**config.mk**
```make
export PLATFORM = asap7
export DESIGN_NAME = prbs_lfsr_gen
export DESIGN_NICKNAME = d
export VERILOG_FILES = /design/src/rtl/prbs_pkg.sv /design/src/rtl/prbs_rate_div.sv /design/src/rtl/prbs_lfsr_gen.sv
export SDC_FILE = /design/constraint.sdc
export NUM_CORES = 1
export LEC_CHECK = 0
export BUFFER_PORTS_ARGS = -buffer_cell BUFx4_ASAP7_75t_R
export CAP_MARGIN = 20
export CORE_ASPECT_RATIO = 1.1
export CORE_MARGIN = 1
export CORE_UTILIZATION = 30
export CORNER = TC
export CTS_CLUSTER_DIAMETER = 50
export DETAILED_ROUTE_END_ITERATION = 10
export MAX_ROUTING_LAYER = M5
export PLACE_DENSITY = 0.47
export SLEW_MARGIN = 20
export SYNTH_ARGS = -nofsm -noshare
export SYNTH_HDL_FRONTEND = slang
export SYNTH_SLANG_ARGS = --single-unit
```
**constraint.sdc**
```tcl
# times in ps, capacitances in fF
create_clock -name dac_clk -period 688 [get_ports dac_clk]
set_input_delay 0 -clock dac_clk [delete_from_list [all_inputs] [get_ports dac_clk]]
set_output_delay 0 -clock dac_clk [all_outputs]
set_load 1 [all_outputs]
```
**src/rtl/prbs_pkg.sv**
```systemverilog
// Shared PRBS definitions: polynomial select encoding, tap positions and the
// active-length mask used by the generator and its reload logic.
package prbs_pkg;

  typedef enum logic [2:0] {
    PRBS7  = 3'd0,
    PRBS9  = 3'd1,
    PRBS15 = 3'd2,
    PRBS23 = 3'd3,
    PRBS31 = 3'd4
  } poly_sel_e;

  localparam int unsigned PRBS7_N  = 7;
  localparam int unsigned PRBS7_T  = 6;
  localparam int unsigned PRBS9_N  = 9;
  localparam int unsigned PRBS9_T  = 5;
  localparam int unsigned PRBS15_N = 15;
  localparam int unsigned PRBS15_T = 14;
  localparam int unsigned PRBS23_N = 23;
  localparam int unsigned PRBS23_T = 18;
  localparam int unsigned PRBS31_N = 31;
  localparam int unsigned PRBS31_T = 28;

  // Unused select codes fold onto PRBS7.
  function automatic poly_sel_e decode_poly(input logic [2:0] sel);
    case (sel)
      3'd1:    return PRBS9;
      3'd2:    return PRBS15;
      3'd3:    return PRBS23;
      3'd4:    return PRBS31;
      default: return PRBS7;
    endcase
  endfunction

  function automatic logic [31:0] poly_mask(input poly_sel_e p);
    case (p)
      PRBS9:   return (32'd1 << PRBS9_N) - 32'd1;
      PRBS15:  return (32'd1 << PRBS15_N) - 32'd1;
      PRBS23:  return (32'd1 << PRBS23_N) - 32'd1;
      PRBS31:  return (32'd1 << PRBS31_N) - 32'd1;
      default: return (32'd1 << PRBS7_N) - 32'd1;
    endcase
  endfunction

endpackage

```
**src/rtl/prbs_rate_div.sv**
```systemverilog
// Bit-period divider: counts 0..div_lat, reloading the latched period only at
// terminal count or restart so a rate change never cuts a bit short.
module prbs_rate_div #(
  parameter int DIV_W = 16
) (
  input  logic             dac_clk,
  input  logic             reset_n,
  input  logic             run_i,
  input  logic             restart_i,
  input  logic [DIV_W-1:0] rate_div_i,
  output logic             tc_o
);

  logic [DIV_W-1:0] cnt_q, cnt_d;
  logic [DIV_W-1:0] lat_q, lat_d;

  assign tc_o = run_i && (cnt_q == lat_q);

  always_comb begin
    cnt_d = cnt_q;
    lat_d = lat_q;
    if (restart_i || tc_o) begin
      cnt_d = '0;
      lat_d = rate_div_i;
    end else if (run_i) begin
      cnt_d = cnt_q + DIV_W'(1);
    end
  end

  always_ff @(posedge dac_clk or negedge reset_n) begin
    if (!reset_n) begin
      cnt_q <= '0;
      lat_q <= '0;
    end else begin
      cnt_q <= cnt_d;
      lat_q <= lat_d;
    end
  end

endmodule

```
**src/rtl/prbs_lfsr_gen.sv**
```systemverilog
// Rate-programmable Fibonacci PRBS source with seed load, polynomial switch,
// lock-up recovery, output inversion and a sequence-start marker.
module prbs_lfsr_gen
  import prbs_pkg::*;
#(
  parameter int LFSR_W = 31,
  parameter int DIV_W  = 16
) (
  input  logic              dac_clk,
  input  logic              reset_n,
  input  logic              prbs_run,
  input  logic [2:0]        prbs_poly_sel,
  input  logic [DIV_W-1:0]  prbs_rate_div,
  input  logic [LFSR_W-1:0] prbs_seed,
  input  logic              prbs_seed_load,
  input  logic              prbs_invert,
  output logic              lfsr_clk_enable,
  output logic              prbs_bit_out,
  output logic              prbs_seq_start,
  output logic [LFSR_W-1:0] lfsr_state_dbg
);

  localparam logic [LFSR_W-1:0] LFSR_RST = LFSR_W'(32'h7F);

  logic [LFSR_W-1:0] lfsr_q, lfsr_d;
  logic [LFSR_W-1:0] ref_q, ref_d;
  poly_sel_e         poly_q, poly_d, poly_new;
  logic              en_q, en_d;
  logic              bit_q, bit_d;
  logic              seq_q, seq_d;

  logic [LFSR_W-1:0] mask_cur, mask_new, seed_m, seed_v, shifted;
  logic              fb, poly_change, restart, tc;

  assign poly_new    = decode_poly(prbs_poly_sel);
  assign poly_change = (poly_new != poly_q);
  assign restart     = prbs_seed_load | poly_change;
  assign mask_cur    = LFSR_W'(poly_mask(poly_q));
  assign mask_new    = LFSR_W'(poly_mask(poly_new));
  assign seed_m      = prbs_seed & mask_new;
  assign seed_v      = (seed_m == '0) ? mask_new : seed_m;

  always_comb begin
    case (poly_q)
      PRBS9:   fb = lfsr_q[PRBS9_N-1]  ^ lfsr_q[PRBS9_T-1];
      PRBS15:  fb = lfsr_q[PRBS15_N-1] ^ lfsr_q[PRBS15_T-1];
      PRBS23:  fb = lfsr_q[PRBS23_N-1] ^ lfsr_q[PRBS23_T-1];
      PRBS31:  fb = lfsr_q[PRBS31_N-1] ^ lfsr_q[PRBS31_T-1];
      default: fb = lfsr_q[PRBS7_N-1]  ^ lfsr_q[PRBS7_T-1];
    endcase
  end

  assign shifted = {lfsr_q[LFSR_W-2:0], fb} & mask_cur;

  prbs_rate_div #(.DIV_W(DIV_W)) u_rate_div (
    .dac_clk    (dac_clk),
    .reset_n    (reset_n),
    .run_i      (prbs_run),
    .restart_i  (restart),
    .rate_div_i (prbs_rate_div),
    .tc_o       (tc)
  );

  // Priority: seed load, then polynomial change, then shift at terminal count.
  always_comb begin
    lfsr_d = lfsr_q;
    ref_d  = ref_q;
    poly_d = poly_q;
    en_d   = 1'b0;
    bit_d  = bit_q;
    seq_d  = 1'b0;
    if (prbs_seed_load) begin
      lfsr_d = seed_v;
      ref_d  = seed_v;
      poly_d = poly_new;
    end else if (poly_change) begin
      lfsr_d = mask_new;
      ref_d  = mask_new;
      poly_d = poly_new;
    end else if (tc) begin
      if ((lfsr_q & mask_cur) == '0) begin
        lfsr_d = mask_cur;
      end else begin
        lfsr_d = shifted;
        en_d   = 1'b1;
        bit_d  = fb ^ prbs_invert;
        seq_d  = (shifted == ref_q);
      end
    end
  end

  always_ff @(posedge dac_clk or negedge reset_n) begin
    if (!reset_n) begin
      lfsr_q <= LFSR_RST;
      ref_q  <= LFSR_RST;
      poly_q <= PRBS7;
      en_q   <= 1'b0;
      bit_q  <= 1'b0;
      seq_q  <= 1'b0;
    end else begin
      lfsr_q <= lfsr_d;
      ref_q  <= ref_d;
      poly_q <= poly_d;
      en_q   <= en_d;
      bit_q  <= bit_d;
      seq_q  <= seq_d;
    end
  end

  assign lfsr_clk_enable = en_q;
  assign prbs_bit_out    = bit_q;
  assign prbs_seq_start  = seq_q;
  assign lfsr_state_dbg  = lfsr_q;

endmodule

```
==> run summary, run 1 <==
status -> finished, violations left
failing checks -> negative hold slack
dominant cells by area after synthesis -> DFFASRHQNx1 40%, AO21x1 7.2%, XNOR2x2 4.4%
vias per cell -> 6.82
Synth Flop Type -> DFFASRHQNx1
Tmin final -> 471 ps
Core Rows -> 68
Detailed Route Iter0 Violations -> 155
H-tree levels -> 3
Final TNS setup -> 0 ps
ant diodes -> 0
CP startpoint kind -> register
Final setup viols -> 0
relative max-transition margin -> 0.249
synthesized instance count -> 653
Post-Layout Cell Count -> 1126
Max-Cap Viols -> 0
Crit. End Element -> register
I/O Buffers -> 88
Syn-to-layout area delta -> 30.7%
RSZ-0062 raised after global routing -> false
Cell Pwr Density -> 3560 nW/um^2
final worst-path cycle share -> 0.685
asr flop ratio synth -> 1.00
Top delay family on crit path -> compound AO/OA/AOI/OAI gates
leakage power -> 0.0900 uW
Routed WL -> 2570 um
Congestion Overflow GR -> 0
WHS -> -1.80 ps
endpoints failing hold -> 10
final net count -> 1040
GRT Total Usage -> 0.104
Post-CTS Setup Bufs -> 0
Longest Clk Path Bufs -> 2
cell type with the largest total area after synthesis -> DFFASRHQNx1
top-count cell post-synth -> DFFASRHQNx1
Synth Cell Area -> 94.1 um^2
largest net degree at the start of global routing -> 55
CTS tree -> done
placed cell count -> 949
worst endpoint required time -> 743 ps
DRC viols -> 0
Post-synth top cells -> 100 x DFFASRHQNx1, 77 x AO21x1, 64 x INVx1
Hold-fix buffers, CTS -> 161
crit path DAT -> 526 ps
area share of the largest cell type after synthesis -> 0.403
CP max stage delay -> 91 ps
Layout Skew -> 7.47 ps
sum of buffers and inverters on the critical path -> 2
Die Y -> 20.6 um
via count -> 7683
core area -> 309 um^2
die width -> 18.9 um
CP max stage cell -> DFFASRHQNx1
cts repair resizes -> 0
post-route ant nets -> 0
min-delay worst type -> in -> async
fmax -> 2120 MHz
clk root buf -> BUFx4
drt pass-1 iters -> 4
Num CTS Buffers -> 9
Clk Latency, worst-skew pair -> 73 ps
first-pass GRT wire length -> 3930 um
via count of the first global-routing pass -> 7088
initial core utilization -> 0.304
VDD IR-drop max -> 858 uV
DR WL/cell -> 2.28 um
overall power -> 439 uW
post-synthesis sequential area ratio -> 0.403
CTS Sinks -> 100
ratio of cells with drive above 1 in the final layout -> 0.449
M3 WL -> 1270 um
cell area after layout -> 123 um^2
Ys Warns -> 1
post-synthesis register bit count -> 100
DP HPWL -> 1840 um
# IOs -> 89
Placed Area -> 109 um^2
Critical Path Fanout Max -> 46
Worst Tran Pin Value -> 240 ps
Max Slew Vio Count -> 0
routability cong. -> 0.621
CP Cell Sequence -> AND2x4 > AND5x2 > OA31x2 > OAI21x1 > BUFx6f > NOR2x1 > AO21x1 > BUFx2
WL M4 -> 181 um
WS Path Type -> reg -> reg
Post-Syn Area per Cell -> 0.144 um^2
die area -> 389 um^2
library cells used by synthesis -> 44
wl on M2 -> 1060 um
CTS clk-pin slew, worst paths -> 34 ps
-- registers in the layout, summed over array words and instances, names as in the netlist --
signal,cells
lfsr_state_dbg,31
ref_q,31
u_rate_div.cnt_q,16
u_rate_div.lat_q,16
poly_q,3
lfsr_clk_enable,1
prbs_bit_out,1
prbs_seq_start,1
-- cells by family (layout without fill, tap and decap cells) --
logic type	after synthesis	in the layout	share of synthesized area
AOI/OAI and AO/OA	222	222	0.272
and+or+nand+nor	189	189	0.189
DFF	100	100	0.403
buffers and inverters	96	334	0.0589
xor gates and xnor gates	45	45	0.0767
other	1	100	0.000465
-- layout by cell type, fill, tap and decap left out, drive strengths merged --
cell type  count
OA21          36
AND4          14
AOI211         2
AO32           3
AND2          40
DFFASRHQN    100
NOR3           3
AO221          5
NOR2          27
OR4           10
AO22          11
OR2           19
NAND2         34
BUF          263
OA33           2
AO222          2
AO211          2
OA22           6
CKINVDC        1
TIEHI        100
AOI22         15
AND5           6
AND3          12
XOR2          19
OAI22          1
OAI21         23
INV           70
AO21          79
OA211          4
OR3           18
OR5            6
OA222          1
AOI21         21
XNOR2         26
OA31           9
-- metrics by stage --
step,worst slack [ps],util
after floorplan,337,-
after CTS,226,0.398
after detailed placement,230,0.353
final,217,0.398
after global placement,240,0.353
after global routing,201,0.398
-- power by group --
part	leakage (uW)	total (uW)	switching (uW)	internal [uW]
logic	0.0711	158	69.9	87.7
registers	0.0165	170	24.2	146
clock network	0.00248	111	69.3	41.6
-- worst register-to-register path, stage delays in order, from the launching register on --
cell and delay (ps):
DFFASRHQNx1 91, AND2x4 36, AND5x2 46, OA31x2 66, OAI21x1 81, BUFx6f 57, NOR2x1 42, AO21x1 19
BUFx2 18
-- worst paths after layout --
check / from / endpoint / slack (ps) / cells after the start
max in group asynchronous: reset_n / lfsr_state_dbg[2]$_DFFE_PN1P_ / 595 / 3
min: reset_n / u_rate_div.cnt_q[12]$_DFFE_PN0P_ / -2 / 3
min reg2reg: ref_q[7]$_DFFE_PN0P_ / ref_q[7]$_DFFE_PN0P_ / 60 / 1
max: poly_q[1]$_DFFE_PN0P_ / u_rate_div.lat_q[6]$_DFFE_PN0P_ / 217 / 8
min in group dac_clk: prbs_seed[26] / ref_q[26]$_DFFE_PN0P_ / 5 / 6
max reg2reg: poly_q[1]$_DFFE_PN0P_ / u_rate_div.lat_q[6]$_DFFE_PN0P_ / 217 / 8
-- cell type report --
class	count	area [um^2]
clock buffer	11	1.33
clock inverter	5	0.816
fill	1594	186
inverter	66	2.95
multi-input combinational	456	50.6
sequential	100	37.9
tap	136	3.97
tie	100	4.37
timing repair buffer	252	21.0
-- per-layer routing --
| layer | vias to the layer above | global-route usage | share of wire |
|---|---|---|---|
| M2 | 4368 | 0.188 | 0.41 |
| M3 | 400 | 0.163 | 0.49 |
| M6 | 0 | - | 0 |
| M1 | 2849 | - | - |
| M7 | - | - | 0 |
| M5 | 0 | 0.0187 | 0.023 |
| M4 | 66 | 0.0203 | 0.070 |
(Power assumes the default switching activity.)
==> run 2: changes to the inputs <==
Settings changed: ABC_AREA from default to 1, PLACE_DENSITY 0.47 to 0.48.
Clock period 688 ps to 377 ps, I/O delays scaled along.
==> run summary, run 2 <==
WL M4 -> 137 um
# IOs -> 89
worst endpoint required time -> 427 ps
P_sw -> 323 uW
M3 WL -> 1350 um
status -> finished clean
clk root buf -> BUFx4
CP startpoint kind -> register
Tmin final -> 360 ps
Hold Startpoint -> prbs_seed[19]
wl on M2 -> 1200 um
die area -> 440 um^2
clock share of power -> 0.200
Ys Warns -> 1
core area -> 355 um^2
PnR worst setup slack -> 17.4 ps
CP max stage cell -> DFFASRHQNx1
pre-CTS setup slack -> 8.96 ps
DR WL/cell -> 2.11 um
Min-Delay Endpoint -> ref_q[19]$_DFFE_PN0P_
via count -> 8150
final worst-path cycle share -> 0.954
Max Slew Vio Count -> 0
min-delay worst type -> in -> reg
synthesized instance count -> 825
area share of the largest cell type after synthesis -> 0.351
CTS Sinks -> 100
initial core utilization -> 0.304
final net count -> 1203
drt pass-1 iters -> 2
Final setup viols -> 0
DRC viols -> 0
CP max stage delay -> 81 ps
crit path DAT -> 409 ps
endpoints failing hold -> 0
CP Cell Sequence -> INVx2 > AND3x1 > INVx1 > NAND2x1 > NAND2x1 > XNOR2x2 > AND3x1 > NAND2x1 > NOR2x1 > NAND2x1 > NOR2x1
cell repeated most along the worst path -> NAND2x1
Worst Tran Pin Value -> 205 ps
Synth Cell Area -> 108 um^2
largest net degree at the start of global routing -> 54
library cells used by synthesis -> 36
Post-synth top cells -> 110 x AOI21x1, 109 x NAND2x1, 100 x DFFASRHQNx1
relative max-transition margin -> 0.359
GRT Total Usage -> 0.101
P_int -> 488 uW
first-pass GRT wire length -> 4270 um
top-count cell post-synth -> AOI21x1
Num CTS Buffers -> 9
post-route ant nets -> 0
Final TNS setup -> 0 ps
sum of buffers and inverters on the critical path -> 2
cell type with the largest total area after synthesis -> DFFASRHQNx1
placed cell count -> 1150
WS Path Type -> reg -> reg
Congestion Overflow GR -> 0
Top delay family on crit path -> simple AND/OR/NAND/NOR gates
VDD IR-drop max -> 1690 uV
DP HPWL -> 2120 um
Layout Skew -> 6.37 ps
Post-Syn Area per Cell -> 0.131 um^2
H-tree levels -> 3
I/O Buffers -> 88
FF-to-FF path depth -> 11
most frequent cells in the layout -> 130 x BUFx2, 110 x AOI21x1, 109 x NAND2x1
fillers -> 1851
Max-Cap Viols -> 0
Die Y -> 21.9 um
r2r setup slk -> 17 ps
asr flop ratio synth -> 1.00
fin util -> 0.384
reg-to-reg endpoint -> prbs_seq_start$_DFF_PN0_
Critical Path Fanout Max -> 5
hold-critical path depth -> 6
via count of the first global-routing pass -> 7759
vias per cell -> 6.29
Reg power frac -> 0.379
Placed Area -> 125 um^2
reg2reg start -> poly_q[1]$_DFFE_PN0P_
Post-Layout Cell Count -> 1296
routability cong. -> 0.598
RSZ-0062 raised after global routing -> false
Crit. End Element -> register
Clk Latency, worst-skew pair -> 69 ps
dominant cells by area after synthesis -> DFFASRHQNx1 35%, AOI21x1 12%, NAND2x1 8.8%
fmax -> 2780 MHz
Core Rows -> 73
sw frac -> 0.398
CTS clk-pin slew, worst paths -> 29 ps
Syn-to-layout area delta -> 26.3%
most common cell after layout, fill and taps aside -> BUFx2
CTS tree -> done
combinational power share -> 0.420
Synth Flop Type -> DFFASRHQNx1
post-synthesis sequential area ratio -> 0.351
cell area after layout -> 136 um^2
die width -> 20.1 um
ant diodes -> 0
Detailed Route Iter0 Violations -> 115
sequential cell area -> 37.9 um^2
Routed WL -> 2740 um
leakage power -> 0.100 uW
multi-input logic area -> 62.7 um^2
Longest Clk Path Bufs -> 2
ratio of cells with drive above 1 in the final layout -> 0.338
post-synthesis register bit count -> 100
Cell Pwr Density -> 5950 nW/um^2
-- run 2: per-stage QoR --
| step | total power [uW] | hold slack, ps |
|---|---|---|
| 2_1_floorplan | 544 | -26.7 |
| 3_3_place_gp | 634 | 32.3 |
| 3_5_place_dp | 634 | 32.6 |
| 4_1_cts | 816 | 0.811 |
| 5_1_grt | 846 | 0.745 |
| 6_report | 811 | 3.68 |
-- run 2: power groups by stage --
| stage | logic (uW) | clock network, uW | registers (uW) |
|---|---|---|---|
| 5_1_grt | 360 | 174 | 311 |
| 3_5_place_dp | 317 | 0 | 316 |
| 3_3_place_gp | 317 | 0 | 316 |
| 2_1_floorplan | 234 | 0 | 310 |
| 6_report | 341 | 162 | 308 |
| 4_1_cts | 342 | 166 | 309 |
-- run 2: tightest hold or removal path, delay by kind of cell --
| family | cells | cell delay [ps] |
|---|---|---|
| simple gates | 1 | 13 |
| compound gates | 2 | 24 |
| buf+inv | 3 | 51 |
-- run 2: how the worst max path moves through the flow --
stage | start | endpoint | slack, ps | cells past startpoint
2_1_floorplan | poly_q[1]$_DFFE_PN0P_ | prbs_seq_start$_DFF_PN0_ | 28 | 11
3_3_place_gp | u_rate_div.cnt_q[4]$_DFFE_PN0P_ | lfsr_state_dbg[16]$_DFFE_PN0P_ | 12 | 9
3_5_place_dp | poly_q[1]$_DFFE_PN0P_ | prbs_seq_start$_DFF_PN0_ | 9 | 11
4_1_cts | poly_q[1]$_DFFE_PN0P_ | prbs_seq_start$_DFF_PN0_ | 3 | 11
5_1_grt | poly_q[1]$_DFFE_PN0P_ | prbs_seq_start$_DFF_PN0_ | 3 | 11
6_report | poly_q[1]$_DFFE_PN0P_ | prbs_seq_start$_DFF_PN0_ | 17 | 11
-- run 2: cells by family (layout without fill, tap and decap cells) --
kind of cell,after synthesis,count (layout),synth area share
DFF,100,100,0.351
AOI/OAI and AO/OA,235,235,0.249
xor gates and xnor gates,32,32,0.0477
and+or+nand+nor,323,323,0.281
buffers and inverters,134,360,0.0701
other,1,100,0.000405
-- run 2: final cells by class --
| class | instances | share of cell area |
|---|---|---|
| multi-input cells | 590 | 0.459 |
| flip-flops and latches | 100 | 0.278 |
| repair buffers | 249 | 0.157 |
| inverters | 98 | 0.0325 |
| tie cells | 100 | 0.0321 |
| well taps | 146 | 0.0312 |
| clock buffers | 11 | 0.00855 |
| clock inverters | 2 | 0.00118 |
-- run 2: per-layer routing --
metal,GRT usage,vias up,part of all wire
M1,-,3221,-
M2,0.191,4602,0.44
M3,0.156,278,0.49
M4,0.0158,49,0.050
M5,0.0150,0,0.018
M6,-,0,0
M7,-,-,0
-- run 2: what timing repair did --
action / CTS / global route
hold buffers: 128 / 1
hold endpoints to repair: 150 / 1
endpoints found under the setup margin: 0 / 37
setup buffers: 0 / 4
resized for setup: 0 / 4
==> run 3: changes to the inputs <==
Settings changed: CORE_ASPECT_RATIO 1.1 to 0.9, CTS_CLUSTER_DIAMETER 50 to 25, SLEW_MARGIN 20 to 10.
==> run summary, run 3 (synthesis results as in run 2) <==
status -> finished clean
final worst-path cycle share -> 0.973
CTS clk-pin slew, worst paths -> 32 ps
CP Cell Sequence -> INVx1 > NOR2x1 > NOR2x1 > AND4x1 > NAND2x1 > NOR3x1 > NOR2x1 > BUFx10 > AND2x2 > AOI21x1
GRT Total Usage -> 0.104
via count -> 8308
die area -> 440 um^2
Layout Skew -> 6.10 ps
CTS Sinks -> 100
Core Rows -> 66
largest net degree at the start of global routing -> 52
Top delay family on crit path -> simple AND/OR/NAND/NOR gates
Post-Layout Cell Count -> 1297
most frequent cells in the layout -> 138 x BUFx2, 110 x AOI21x1, 109 x NAND2x1
Detailed Route Iter0 Violations -> 139
DRC viols -> 0
die width -> 22 um
RSZ-0062 raised after global routing -> false
placed cell count -> 1143
Routed WL -> 2830 um
Crit. End Element -> register
min-delay worst type -> in -> reg
ratio of cells with drive above 1 in the final layout -> 0.344
multi-input logic area -> 62.5 um^2
worst endpoint required time -> 429 ps
sum of buffers and inverters on the critical path -> 2
final net count -> 1215
vias per cell -> 6.41
post-route ant nets -> 0
sequential cell area -> 37.9 um^2
Max Slew Vio Count -> 0
fillers -> 1874
Critical Path Fanout Max -> 35
fmax -> 2730 MHz
CP max stage delay -> 74 ps
Clk Latency, worst-skew pair -> 69 ps
Num CTS Buffers -> 9
Tmin final -> 367 ps
Final setup viols -> 0
cell repeated most along the worst path -> NOR2x1
CP max stage cell -> DFFASRHQNx1
Die Y -> 20 um
routability cong. -> 0.617
first-pass GRT wire length -> 4390 um
Cell Pwr Density -> 6010 nW/um^2
DR WL/cell -> 2.18 um
via count of the first global-routing pass -> 7814
CTS tree -> done
initial core utilization -> 0.304
crit path DAT -> 419 ps
WS Path Type -> reg -> reg
Placed Area -> 126 um^2
Worst Tran Pin Value -> 125 ps
ant diodes -> 0
# IOs -> 89
core area -> 355 um^2
most common cell after layout, fill and taps aside -> BUFx2
Longest Clk Path Bufs -> 2
DP HPWL -> 2160 um
endpoints failing hold -> 0
I/O Buffers -> 88
VDD IR-drop max -> 2240 uV
Final TNS setup -> 0 ps
overall power -> 825 uW
drt pass-1 iters -> 4
CP startpoint kind -> register
H-tree levels -> 3
Congestion Overflow GR -> 0
Syn-to-layout area delta -> 27.1%
clk root buf -> BUFx4
Max-Cap Viols -> 0
leakage power -> 0.102 uW
cell area after layout -> 137 um^2
relative max-transition margin -> 0.609
-- run 3: layer usage --
layer / routed length [um] / vias up / track usage
M3: 1320 / 287 / 0.150
M1: - / 3249 / -
M2: 1340 / 4702 / 0.208
M6: 0 / 0 / -
M7: 0 / - / -
M5: 58 / 0 / 0.0146
M4: 121 / 70 / 0.0167
-- run 3: power by group --
| part | switching, uW | internal [uW] |
|---|---|---|
| Combinational | 182 | 164 |
| Sequential | 37.0 | 270 |
| Clock | 117 | 55.7 |
| Total | 335 | 489 |
-- run 3: final timing paths --
| kind | start | endpoint | slack [ps] | cells after the start |
|---|---|---|---|---|
| max in group asynchronous | reset_n | ref_q[0]$_DFFE_PN1P_ | 255 | 7 |
| hold / removal | prbs_rate_div[5] | u_rate_div.lat_q[5]$_DFFE_PN0P_ | 5 | 5 |
| setup / recovery | u_rate_div.cnt_q[5]$_DFFE_PN0P_ | lfsr_state_dbg[21]$_DFFE_PN0P_ | 10 | 10 |
| hold reg to reg | ref_q[10]$_DFFE_PN0P_ | ref_q[10]$_DFFE_PN0P_ | 58 | 1 |
| setup reg to reg | u_rate_div.cnt_q[5]$_DFFE_PN0P_ | lfsr_state_dbg[21]$_DFFE_PN0P_ | 10 | 10 |
| min in group asynchronous | reset_n | ref_q[4]$_DFFE_PN1P_ | 15 | 6 |
-- run 3: what timing repair did --
item	4_1_cts	5_1_grt
setup buffers	0	1
hold endpoints to repair	145	0
setup endpoints to repair	0	40
hold buffers	137	0
-- run 3: area by class of cell --
cell class	instances	area share
Tap cell	132	0.0280
Inverter	98	0.0322
Tie cell	100	0.0319
Clock buffer	11	0.00775
Clock inverter	5	0.00329
Multi-Input combinational cell	590	0.455
Timing Repair Buffer	261	0.166
Sequential cell	100	0.276
-- run 3: worst register-to-register path: stages (launching register included) --
cell         delay [ps]
DFFASRHQNx1          74
INVx1                31
NOR2x1               24
NOR2x1               15
AND4x1               31
NAND2x1              13
NOR3x1               26
NOR2x1               31
BUFx10               36
AND2x2               59
AOI21x1              12
-- run 3: metrics by stage --
step,worst slack (ps),hold slack (ps),utilization
2_1_floorplan,28.4,-26.7,-
3_3_place_gp,14.2,32.4,0.354
3_5_place_dp,7.46,32.4,0.354
4_1_cts,8.34,0.396,0.386
5_1_grt,0.172,0.0102,0.387
6_report,10.2,4.66,0.387
